**config.mk**
```make
export PLATFORM = asap7
export DESIGN_NAME = operand_load_register_flat
export DESIGN_NICKNAME = d
export VERILOG_FILES = /design/src/rtl/operand_load_register_pkg.sv /design/src/rtl/operand_load_register_if.sv /design/src/rtl/operand_load_register_twos_negate.sv /design/src/rtl/operand_load_register.sv /design/src/flat_wrapper.sv
export SDC_FILE = /design/constraint.sdc
export NUM_CORES = 1
export LEC_CHECK = 0
export BUFFER_PORTS_ARGS = -buffer_cell BUFx2_ASAP7_75t_R
export CAP_MARGIN = 20
export CORE_AREA = 1 1 5.1 5.3
export CORNER = BC
export CTS_BUF_LIST = BUFx4_ASAP7_75t_R
export DETAILED_ROUTE_END_ITERATION = 6
export DIE_AREA = 0 0 6.1 6.3
export GPL_TIMING_DRIVEN = 0
export MAX_ROUTING_LAYER = M5
export PLACE_DENSITY_LB_ADDON = 0.08
export SLEW_MARGIN = 20
export SYNTH_ARGS = -nofsm -noshare
export SYNTH_HDL_FRONTEND = slang
export SYNTH_SLANG_ARGS = --single-unit
```
**constraint.sdc**
```tcl
# times in ps, capacitances in fF
create_clock -name clk -period 205 [get_ports clk]
set_clock_uncertainty 15 [all_clocks]
set_input_delay 30.75 -clock clk [delete_from_list [all_inputs] [get_ports clk]]
set_output_delay 30.75 -clock clk [all_outputs]
set_load 10 [all_outputs]
```
**src/rtl/operand_load_register_pkg.sv**
```systemverilog
// -----------------------------------------------------------------------------
// operand_pkg
// Shared definitions for the bus-loaded operand registers of the 8-bit
// datapath (accumulator A and operand B).
//   DATA_WIDTH : default datapath width
//   data_t     : one datapath word
//   ZERO_DATA  : all-zero word, the cleared register value
// -----------------------------------------------------------------------------
package operand_pkg;

    localparam int DATA_WIDTH = 8;

    typedef logic [DATA_WIDTH-1:0] data_t;

    localparam data_t ZERO_DATA = '0;

endpackage : operand_pkg

```
**src/rtl/operand_load_register_if.sv**
```systemverilog
// -----------------------------------------------------------------------------
// operand_load_register_if
// Bus-side signal bundle of one operand register.
//   d      : word from the shared W bus
//   load   : level-sampled load enable
//   n      : negate select for the conditioned output
//   q      : raw stored value (comparator / bus driver)
//   q_out  : conditioned value (adder operand)
//   zero   : q_out == 0, gated low during reset   (only with OPERAND_FLAGS_EN)
//   sign   : q_out MSB, gated low during reset    (only with OPERAND_FLAGS_EN)
// Modports: master drives d/load/n, slave (the register) drives the outputs.
// Optional macro: OPERAND_FLAGS_EN adds the zero/sign flags.
// -----------------------------------------------------------------------------
interface operand_load_register_if
    import operand_pkg::*;
#(
    parameter int WIDTH = DATA_WIDTH
);

    logic [WIDTH-1:0] d;
    logic             load;
    logic             n;
    logic [WIDTH-1:0] q;
    logic [WIDTH-1:0] q_out;
`ifdef OPERAND_FLAGS_EN
    logic             zero;
    logic             sign;
`endif

`ifdef OPERAND_FLAGS_EN
    modport master (
        output d, load, n,
        input  q, q_out, zero, sign
    );

    modport slave (
        input  d, load, n,
        output q, q_out, zero, sign
    );
`else
    modport master (
        output d, load, n,
        input  q, q_out
    );

    modport slave (
        input  d, load, n,
        output q, q_out
    );
`endif

endinterface : operand_load_register_if

```
**src/rtl/operand_load_register_twos_negate.sv**
```systemverilog
// -----------------------------------------------------------------------------
// twos_negate
// Combinational conditional two's complement.
//   in  : operand
//   en  : 1 = negate, 0 = pass through
//   out : en ? (~in + 1) mod 2^WIDTH : in
// The most negative value maps to itself; no overflow indication is produced.
// -----------------------------------------------------------------------------
module twos_negate #(
    parameter int WIDTH = 8
) (
    input  logic [WIDTH-1:0] in,
    input  logic             en,
    output logic [WIDTH-1:0] out
);

    logic [WIDTH-1:0] neg;

    assign neg = WIDTH'(~in + {{(WIDTH-1){1'b0}}, 1'b1});
    assign out = en ? neg : in;

endmodule : twos_negate

```
**src/rtl/operand_load_register.sv**
```systemverilog
// -----------------------------------------------------------------------------
// operand_load_register
// Operand register for the 8-bit datapath. Captures the shared W bus on a
// rising clk when load is high and holds otherwise. q_out presents either the
// stored value or its two's complement (n=1), so the adder can form A-B.
//   clk : system clock, rising edge active
//   clr : asynchronous active-low clear of the stored value
//   bus : operand_load_register_if.slave (d, load, n in; q, q_out out,
//         plus zero/sign when OPERAND_FLAGS_EN is defined)
// Optional macro: OPERAND_FLAGS_EN adds zero/sign flags derived from q_out.
// -----------------------------------------------------------------------------
module operand_load_register
    import operand_pkg::*;
#(
    parameter int WIDTH = DATA_WIDTH
) (
    input  logic                            clk,
    input  logic                            clr,
    operand_load_register_if.slave          bus
);

    logic [WIDTH-1:0] q_r;
    logic [WIDTH-1:0] q_out_c;

    // Storage: enable-gated flop, so d (even X/Z) is ignored unless load=1.
    always_ff @(posedge clk or negedge clr) begin
        if (!clr) begin
            q_r <= '0;
        end else if (bus.load) begin
            q_r <= bus.d;
        end
    end

    assign bus.q = q_r;

    twos_negate #(
        .WIDTH (WIDTH)
    ) u_negate (
        .in  (q_r),
        .en  (bus.n),
        .out (q_out_c)
    );

    assign bus.q_out = q_out_c;

`ifdef OPERAND_FLAGS_EN
    // Flags are forced low while clr is asserted, even though q_out is 0 then.
    assign bus.zero = clr & (q_out_c == '0);
    assign bus.sign = clr & q_out_c[WIDTH-1];
`endif

endmodule : operand_load_register

```
**src/flat_wrapper.sv**
```systemverilog
// flat-port wrapper written by rule: the top's interface ports become plain ports
module operand_load_register_flat import operand_pkg::*;
#(
    parameter int WIDTH = DATA_WIDTH
)
  (clk, clr, bus_d, bus_load, bus_n, bus_q, bus_q_out);
  operand_load_register_if #(.WIDTH(WIDTH)) bus_i ();
  input  logic clk;
  input  logic clr;
  input wire logic [$bits(bus_i.d)-1:0] bus_d;
  input wire logic [$bits(bus_i.load)-1:0] bus_load;
  input wire logic [$bits(bus_i.n)-1:0] bus_n;
  output wire logic [$bits(bus_i.q)-1:0] bus_q;
  output wire logic [$bits(bus_i.q_out)-1:0] bus_q_out;
  assign bus_i.d = bus_d;
  assign bus_i.load = bus_load;
  assign bus_i.n = bus_n;
  assign bus_q = bus_i.q;
  assign bus_q_out = bus_i.q_out;
  operand_load_register #(.WIDTH(WIDTH)) u_core (.clk(clk), .clr(clr), .bus(bus_i));
endmodule
```
After elaboration in Yosys (flattened, before gate mapping)
Cells that the tools add are included.
Operators by class
  muxes and demuxes: 1
  add/subtract/negate cells: 1
  bitwise gates (word level): 1
Operators by type and width (number)
  8-bit by 1-bit adder with 8-bit output (second input constant): 1
  8-bit two-way mux: 1
  8-bit NOT: 1
Word-level totals
  bits in registers: 8
  bits of input ports: 12
  word-level logic and storage cells: 4

Longest topological paths before layout
Gate-level depths: netlist of run 1.
  depth after elaboration: 3
  mapped depth: 4

Hierarchy
Synthesis of run 1 repeated with hierarchy kept, for this count alone.
Second synthesis, totals
  cells, all modules: 55
  area, all modules: 7.669 µm²
Modules (own cells, without submodules)
  operand_load_register: area each 5.278 µm², cells an instance 35, times used 1
  twos_negate: area each 2.391 µm², cells an instance 20, times used 1

Worst setup path before layout of run 1
No wires, ideal clock.
  path kind: register -> output
  start: reg u_core.q_r[0], in the netlist u_core.bus.q[0]
  end: out bus_q_out[1]
  path slack: 5.3 ps
  required time: 159.2 ps
  arrival: 153.9 ps
  stages on the path, launching flop included: 4
  buffers on the path: 0
  cells stage by stage: DFFASRHQNx1 -> INVx1 -> AND2x2 -> XNOR2x2
Between the ends
  longest elaborated chain between the ends: 3
RTL lines
  start: declaration: line operand_load_register.sv:22  | logic [WIDTH-1:0] q_r;
  start signal: assignment: line operand_load_register.sv:30  | q_r <= bus.d;
  8-bit NOT: line operand_load_register_twos_negate.sv:19  | assign neg = WIDTH'(~in + {{(WIDTH-1){1'b0}}, 1'b1});
  8-bit by 1-bit adder with 8-bit output: line operand_load_register_twos_negate.sv:19
  8-bit two-way mux: line operand_load_register_twos_negate.sv:20  | assign out = en ? neg : in;
  end: declaration: line flat_wrapper.sv:14  | output wire logic [$bits(bus_i.q_out)-1:0] bus_q_out;
Every way passes these cells.

Worst setup path in the final report of run 1
  start: reg u_core.q_r[1], in the netlist u_core.bus.q[1]
  end: out bus_q_out[7]
Same word-level chain as after synthesis.

==> out/metrics.yaml, run 1 <==
min_path_type: "primary input to async pin"
path_max_fanout: 5
synth_area_leader_cell: "DFFASRHQNx1"
slowest_stage: "DFFASRHQNx1"
place_area_um2: 10.7
die_y_um: 6.30
power_density_nw_per_um2: 19900
dr.max_layer_used: "M5"
rows: 15
total_power_uw: 265
syn_area_um2: 7.61
cp-end-kind: "output port"
violations: "negative setup slack"
layout_setup_ws_ps: -18.6
max_freq_ghz: 4.47
cts_tree: "built"
largest_register_ffs: 8
path_clk_slew_ps: 10
pwr-share-seq_pct: 22.4
io_buffers: 26
slowest_delay_ps: 42
avgViaCountPerCell: 4.89
yosysTopAreaCellShare_pct: 39.8
detail-route-antenna-nets: 0
drt-pass1-iter-count: 3
grt_overflow_total: 0
grt_pass1_wl_um: 314
relSlewSlack_pct: 86.8
m4_length_um: 24
synthTopCellsByCount: "NOR2x1, AO21x1, INVx1"
setup_viol: 7
ys.flop_type: "DFFASRHQNx1"
diodes: 0
cp.arrival_ps: 178
synthTopCellsByArea: "DFFASRHQNx1, NOR2x1, AO21x1"
final_nets: 125
synthCells: 56
ys_types: 15
drc: 0
clkSinkCount: 8
ys_seq_elements: 8
avgRoutedWirePerCell_um: 1.28
yosysWarnings: 1
async_reset_ff_share_pct: 100
nFillCells: 89
crit_type: "register to output port"
p_switching_uw: 111
hpwl_um: 120
wl_m2_um: 56
wirelength_um: 180
fin_crit_sh_pct: 109
p_clk_share_pct: 20.9
cts-root-buf: "BUFx4"
swShare_pct: 42.1
via_count: 690
syn_avg_cell_area_um2: 0.136
ctsHtreeMaxLevel: 1
grtUsageTotal_pct: 8.66
fin_util_pct: 81.0
synthToLayoutAreaGrowth_pct: 74.5
clockBufferDepth: 2
worst_ep_required_time_ps: 159
rsz0062_at_grt: "true"
hold_violations: 0
path_cells: "BUFx6f, AND4x2, AO21x1, XNOR2x2, BUFx6f"
gp_congestion: 0.515
drive_above_1_share_pct: 55.9
cp_common_cell: "BUFx6f"
leakage_nw: 7.27
power.internal_uw: 153
pwr-share-comb_pct: 56.8
maxCapViolations: 0
tightest_slew_ps: 42.2
dr_wl_m3_um: 86
hold_ws_ps: 1.30
io_pins: 28
synth_seq_area_share_pct: 39.8
slew_viol_final: 0
outcome: "finished with violations"
die_w_um: 6.10
pre_cts_ws_ps: 6.38
fin_crit_ps: 224
clock_latency_ps: 35
grt_pass1_vias: 727
die_area_um2: 38.4
drtIter0Drc: 2
post-route-cell-area_um2: 13.3
initial_core_util_pct: 46.4
cts_buffers: 3
core_um2: 16.4
ir_drop_uv: 5190
cp-start-kind: "register"
grt_max_degree: 11
synth_most_common_cell: "NOR2x1"
-- area by class of cell --
cell class | count | area [um^2] | share of cell area [%]
tie cells | 8 | 0.350 | 2.63
clock buffers | 3 | 0.306 | 2.31
well taps | 30 | 0.875 | 6.59
flip-flops and latches | 8 | 3.03 | 22.8
plain buffers | 4 | 0.379 | 2.85
multi-input cells | 34 | 3.82 | 28.8
repair buffers | 45 | 4.08 | 30.7
inverters | 9 | 0.437 | 3.29
-- cell families after synthesis --
| kind of cell | count (synthesis) | synth area share (%) |
|---|---|---|
| AO/OA/AOI/OAI | 11 | 12.8 |
| XOR/XNOR | 7 | 15.1 |
| buffers and inverters | 13 | 10.2 |
| flip-flops | 8 | 39.8 |
| other | 1 | 0.575 |
| AND/OR/NAND/NOR | 16 | 21.5 |
-- cells in the final DEF (no fill, tap or decap) --
cell type and count:
AO21x1 10, AND5x2 1, BUFx2 30, XNOR2x2 5, BUFx3 8, INVx1 8, TIEHIx1 8, INVx4 1
DFFASRHQNx1 8, XNOR2x1 2, BUFx4 3, AND2x4 1, AND3x1 2, BUFx4f 1, BUFx6f 10, AND4x2 1
NOR2x1 11, AO21x2 1
-- per-layer routing --
metal	track usage, %	vias up
M3	12.8	49
M4	4.36	18
M5	4.57	0
M7	-	-
M2	11.2	352
M1	-	271
M6	-	0
-- metrics by stage --
stage	std cells	TNS (ps)
finish	141	-88.2
CTS	140	-73.6
floorplan	63	0
global route	141	-116
global placement	119	0
detailed placement	119	0
-- worst paths after layout --
kind                                  from         endpoint  slack (ps)  cells after the start
min in group clk                  bus_load  u_core.bus.q[1]           4                      3
hold reg to reg            u_core.bus.q[7]  u_core.bus.q[7]          38                      2
setup / recovery           u_core.bus.q[1]     bus_q_out[7]         -19                      5
hold / removal                         clr  u_core.bus.q[0]           1                      3
max in group asynchronous              clr  u_core.bus.q[5]         162                      3
setup reg to reg           u_core.bus.q[0]  u_core.bus.q[0]          75                      4
-- critical path: cells and delay by family, from the launching register on --
kind	cells	cell delay, ps
compound gates	1	15
flops	1	42
simple gates	1	27
xor+xnor	1	26
buf+inv	2	31
-- power groups by stage --
stage | Combinational (mW) | Clock (mW) | Sequential (mW)
after global placement | 0.116 | 0 | 0.0613
final | 0.150 | 0.0553 | 0.0592
after CTS | 0.148 | 0.0552 | 0.0592
after global routing | 0.154 | 0.0581 | 0.0598
after floorplan | 0.0925 | 0 | 0.0605
after detailed placement | 0.117 | 0 | 0.0613
-- timing repair --
action / CTS / global route
endpoints found under the hold margin: 16 / 0
gates resized for setup: 25 / 4
setup buffers: 8 / 1
hold buffers: 10 / 0
gates cloned: 0 / 0
endpoints found under the setup margin: 7 / 8
pin swaps: 2 / 1
Power figures use the tool's default switching activity.
==> inputs of run 2 (changes only) <==
--- a/config.mk
+++ b/config.mk
@@ -5,17 +5,20 @@
 export SDC_FILE = /design/constraint.sdc
 export NUM_CORES = 1
 export LEC_CHECK = 0
+export ABC_AREA = 1
 export BUFFER_PORTS_ARGS = -buffer_cell BUFx2_ASAP7_75t_R
 export CAP_MARGIN = 20
-export CORE_AREA = 1 1 5.1 5.3
+export CORE_MARGIN = 1
+export CORE_UTILIZATION = 50
 export CORNER = BC
 export CTS_BUF_LIST = BUFx4_ASAP7_75t_R
 export DETAILED_ROUTE_END_ITERATION = 6
-export DIE_AREA = 0 0 6.1 6.3
 export GPL_TIMING_DRIVEN = 0
 export MAX_ROUTING_LAYER = M5
 export PLACE_DENSITY_LB_ADDON = 0.08
 export SLEW_MARGIN = 20
 export SYNTH_ARGS = -nofsm -noshare
 export SYNTH_HDL_FRONTEND = slang
+export SYNTH_HIERARCHICAL = 1
+export SYNTH_MINIMUM_KEEP_SIZE = 0
 export SYNTH_SLANG_ARGS = --single-unit
==> run 2 against run 1 <==
The run still ends with negative setup slack unresolved. Power rose by 5.3%. Via count rose by 3.5%. Combinational power increased by 11%. Die area down 1.5%. Register-to-register slack gained 19 ps. Synthesized cell count grew 11%. Critical path type unchanged. Critical endpoint is now bus_q_out[5]. Largest power group unchanged. Highest routed layer unchanged.
==> out/metrics.yaml, run 2 <==
initial_core_util_pct: 51.8
ys_seq_elements: 8
cp-end-kind: "output port"
ys_types: 15
synthToLayoutAreaGrowth_pct: 70.2
hold_ws_ps: 1.56
slew_viol_final: 0
avgRoutedWirePerCell_um: 1.10
worst_ep_required_time_ps: 159
final_cell_mix: "BUFx2, OAI21x1, BUFx3, NAND2x1, BUFx6f"
clock_latency_ps: 34
slowest_stage: "DFFASRHQNx1"
final-instance-count-excl-fill: 154
syn_avg_cell_area_um2: 0.139
power_density_nw_per_um2: 19000
fin_util_pct: 88.2
top_usage_layer: "M3"
rows: 15
slowest_delay_ps: 45
m3_usage_pct: 12.0
rsz0062_at_grt: "true"
io_buffers: 25
synth_seq_area_share_pct: 35.2
core_um2: 16.6
layout_setup_ws_ps: -13.9
wirelength_um: 169
syn_area_um2: 8.62
total_power_uw: 279
hpwl_um: 120
synth_area_leader_cell: "DFFASRHQNx1"
tightest_slew_ps: 42.8
dp_cells: 124
maxCapViolations: 0
violations: "negative setup slack"
clkSinkCount: 8
drt-pass1-iter-count: 2
worst-path-buf-inv: 2
outcome: "finished with violations"
die_area_um2: 37.8
post-route-cell-area_um2: 14.7
path_clk_slew_ps: 9
yosysWarnings: 34
cts_tree: "built"
fin_crit_sh_pct: 107
detail-route-antenna-nets: 0
critPathTopFamily: "flip-flops"
synthCells: 62
crit_type: "register to output port"
grt_overflow_total: 0
final_nets: 138
diodes: 0
cts-root-buf: "BUFx4"
gp_congestion: 0.514
async_reset_ff_share_pct: 100
path_cells: "INVx2, OAI21x1, NAND3x1, XOR2x2, BUFx6f"
pre_cts_ws_ps: 12.1
relSlewSlack_pct: 86.6
cts_buffers: 3
die_w_um: 6.15
grt_max_degree: 11
largest_register_ffs: 8
place_area_um2: 11.7
grt_pass1_vias: 731
drive_above_1_share_pct: 58.1
ys.flop_type: "DFFASRHQNx1"
path_max_fanout: 5
ir_drop_uv: 5940
use_m2_pct: 11.9
max_freq_ghz: 4.57
via_count: 714
leakage_nw: 8.30
yosysTopAreaCellShare_pct: 35.2
io_pins: 28
min_path_type: "primary input to async pin"
synth_most_common_cell: "OAI21x1"
use_m4_pct: 3.19
synthTopCellsByCount: "OAI21x1, INVx1, NAND2x1"
clockBufferDepth: 2
ctsHtreeMaxLevel: 1
fin_crit_ps: 219
cp.arrival_ps: 173
drc: 0
layout_commonest_cell: "BUFx2"
setup_viol: 7
hold_violations: 0
cp-start-kind: "register"
drtIter0Drc: 11
die_y_um: 6.15
grtUsageTotal_pct: 8.13
final.setup.tns_ps: -62.8
avgViaCountPerCell: 4.64
grt_pass1_wl_um: 283
synthTopCellsByArea: "DFFASRHQNx1, OAI21x1, NAND2x1"
[run 2: final timing paths]
kind,endpoint,startpoint,cells past startpoint,slack (ps)
hold reg to reg,u_core/bus.q[7],u_core/bus.q[7],1,24
setup / recovery,bus_q_out[5],u_core/bus.q[0],5,-14
setup reg to reg,u_core/bus.q[2],u_core/bus.q[2],3,93
max in group asynchronous,u_core/bus.q[4],clr,3,163
min in group clk,u_core/bus.q[4],bus_d[4],4,4
hold / removal,u_core/bus.q[1],clr,3,2
[run 2: cell families after synthesis]
family	share of synthesized area [%]
AOI/OAI and AO/OA	18.6
other	0.508
and+or+nand+nor	21.3
DFF	35.2
buffers and inverters	12.9
xor gates and xnor gates	11.5
[run 2: area by class of cell]
class / count / area (um^2)
well taps: 30 / 0.875
tie cells: 8 / 0.350
fillers: 74 / 1.95
repair buffers: 52 / 4.46
inverters: 11 / 0.583
clock buffers: 3 / 0.306
multi-input cells: 38 / 4.43
flip-flops and latches: 8 / 3.03
plain buffers: 4 / 0.627
[run 2: timing repair]
action,CTS,global route
setup buffers,8,3
pin swaps,3,4
endpoints found under the hold margin,16,0
hold buffers,16,0
resized for setup,22,0
setup endpoints to repair,7,7
[run 2: layer usage]
layer	wire length (um)	vias to the layer above
M7	0	-
M6	0	0
M5	9	0
M4	17	17
M3	85	42
M2	57	357
M1	-	298
[run 2: tightest hold or removal path: stages]
cell and delay [ps]:
BUFx2 10, BUFx2 12, BUFx2 20
[run 2: report_power, final]
part           total [mW]  switching (mW)  internal (mW)
sequential         0.0571         0.00459         0.0525
combinational       0.167          0.0989         0.0685
clock              0.0543          0.0195         0.0348
total               0.279           0.123          0.156
==> inputs of run 3 (changes only) <==
--- a/config.mk
+++ b/config.mk
@@ -9,13 +9,15 @@
 export BUFFER_PORTS_ARGS = -buffer_cell BUFx2_ASAP7_75t_R
 export CAP_MARGIN = 20
 export CORE_MARGIN = 1
-export CORE_UTILIZATION = 50
+export CORE_UTILIZATION = 48
 export CORNER = BC
-export CTS_BUF_LIST = BUFx4_ASAP7_75t_R
+export CTS_BUF_LIST = BUFx16f_ASAP7_75t_R
+export CTS_CLUSTER_SIZE = 40
 export DETAILED_ROUTE_END_ITERATION = 6
 export GPL_TIMING_DRIVEN = 0
 export MAX_ROUTING_LAYER = M5
 export PLACE_DENSITY_LB_ADDON = 0.08
+export SETUP_SLACK_MARGIN = 5.0
 export SLEW_MARGIN = 20
 export SYNTH_ARGS = -nofsm -noshare
 export SYNTH_HDL_FRONTEND = slang
==> run 3 against run 2 <==
The flow still finishes with violations (negative setup slack). Final area fell by 2.9%. Flip-flop and latch count did not move. Sequential share of layout area rose by 0.61 points. Via count fell by 8.7%. Utilization fell by 3.7 points. Power rose by 37%. Fmax rose by 5.5%. Count of clock-buffer cells in the layout did not move. Worst hold slack got worse by 0.87 ps. Die area rose by 2.8%. Critical path depth did not move. First-iteration DRC count fell by 82%. Critical path type unchanged. Largest cell class is now multi-input gates. Highest routed layer unchanged.
==> out/metrics.yaml, run 3 (same netlist as run 2, synthesis figures left out) <==
outcome: "finished with violations"
violations: "negative setup slack"
clkSinkCount: 8
die_area_um2: 38.9
wirelength_um: 164
cp-start-kind: "register"
diodes: 0
hold_ws_ps: 0.693
synthToLayoutAreaGrowth_pct: 65.3
relSlewSlack_pct: 87.0
hpwl_um: 126
path_clk_slew_ps: 6
cp-end-kind: "output port"
die_y_um: 6.24
cts_tree: "built"
clockBufferDepth: 2
grt_pass1_vias: 685
place_area_um2: 11.7
hold_violations: 0
post-route-cell-area_um2: 14.2
grtUsageTotal_pct: 8.23
cts-root-buf: "BUFx16f"
final-instance-count-excl-fill: 139
gp_congestion: 0.510
via_count: 652
layout_commonest_cell: "BUFx2"
worst_ep_required_time_ps: 159
crit_type: "register to output port"
layout_setup_ws_ps: -2.37
slew_viol_final: 0
drtIter0Drc: 2
grt_max_degree: 11
clock_latency_ps: 27
avgRoutedWirePerCell_um: 1.18
wl_m2_um: 54
largest_register_ffs: 8
setup_viol: 4
fin_crit_ps: 207
core_um2: 16.8
io_pins: 28
cp.arrival_ps: 162
final_nets: 123
cts_buffers: 3
leakage_nw: 8.31
initial_core_util_pct: 51.2
ctsHtreeMaxLevel: 1
rows: 15
grt_pass1_wl_um: 286
die_w_um: 6.24
power_density_nw_per_um2: 26800
drc: 0
drt-pass1-iter-count: 2
maxCapViolations: 0
m4_length_um: 16
drive_above_1_share_pct: 53.2
io_buffers: 25
final_cell_mix: "BUFx2, OAI21x1, BUFx3, NAND2x1, BUFx6f"
detail-route-antenna-nets: 0
min_path_type: "primary input to async pin"
path_max_fanout: 5
grt_overflow_total: 0
rsz0062_at_grt: "true"
avgViaCountPerCell: 4.69
dp_cells: 124
max_freq_ghz: 4.82
fin_util_pct: 84.6
final.setup.tns_ps: -5.79
dr_wl_m3_um: 82
fin_crit_sh_pct: 101
tightest_slew_ps: 41.6
ir_drop_uv: 7690
## run 3: cell types whose count changed in the layout (fill, tap and decap cells not counted), sizes merged
cell  change
BUF      -15
## run 3: worst max-delay path, cell delays in order (launching register included)
cell,delay [ps]
DFFASRHQNx1,43
INVx2,14
OAI21x1,19
NAND3x1,15
XOR2x2,27
BUFx6f,16
## run 3: worst paths after layout
path / from / endpoint / slack, ps / cells past startpoint
setup / recovery: u_core/bus.q[0] / bus_q_out[5] / -2 / 5
hold / removal: clr / u_core/bus.q[6] / 0.7 / 2
setup reg to reg: u_core/bus.q[4] / u_core/bus.q[4] / 93 / 3
hold reg to reg: u_core/bus.q[7] / u_core/bus.q[7] / 24 / 1
max in group asynchronous: clr / u_core/bus.q[1] / 166 / 2
min in group clk: bus_d[3] / u_core/bus.q[3] / 1 / 3
## run 3: metrics by stage
stage | setup slack [ps] | total power [mW]
2_1_floorplan | 3.40 | 0.164
3_3_place_gp | 14.1 | 0.190
3_5_place_dp | 13.5 | 0.191
4_1_cts | -1.37 | 0.382
5_1_grt | -6.83 | 0.390
6_report | -2.37 | 0.382
## run 3: cell type report
cell class	instances	area [um^2]
multi-input cells	38	4.43
repair buffers	37	3.37
flip-flops and latches	8	3.03
fillers	73	2.60
clock buffers	3	0.962
well taps	30	0.875
plain buffers	4	0.627
inverters	11	0.598
tie cells	8	0.350
## run 3: what timing repair did
item                       4_1_cts  5_1_grt
gates resized for setup         22        0
setup endpoints to repair        7        7
hold buffers                     1        0
pin swaps                        4        4
setup buffers                    9        2
hold endpoints to repair         8        0
## run 3: routing by layer
layer | GRT usage (%) | share of wire [%]
M5 | 3.80 | 6.1
M2 | 11.6 | 33
M6 | - | 0
M3 | 12.9 | 50
M7 | - | 0
M4 | 2.78 | 9.8
## run 3: where the power goes
part	internal [mW]	total, mW	switching (mW)
logic	0.0638	0.161	0.0972
registers	0.0528	0.0575	0.00464
clock network	0.133	0.164	0.0312
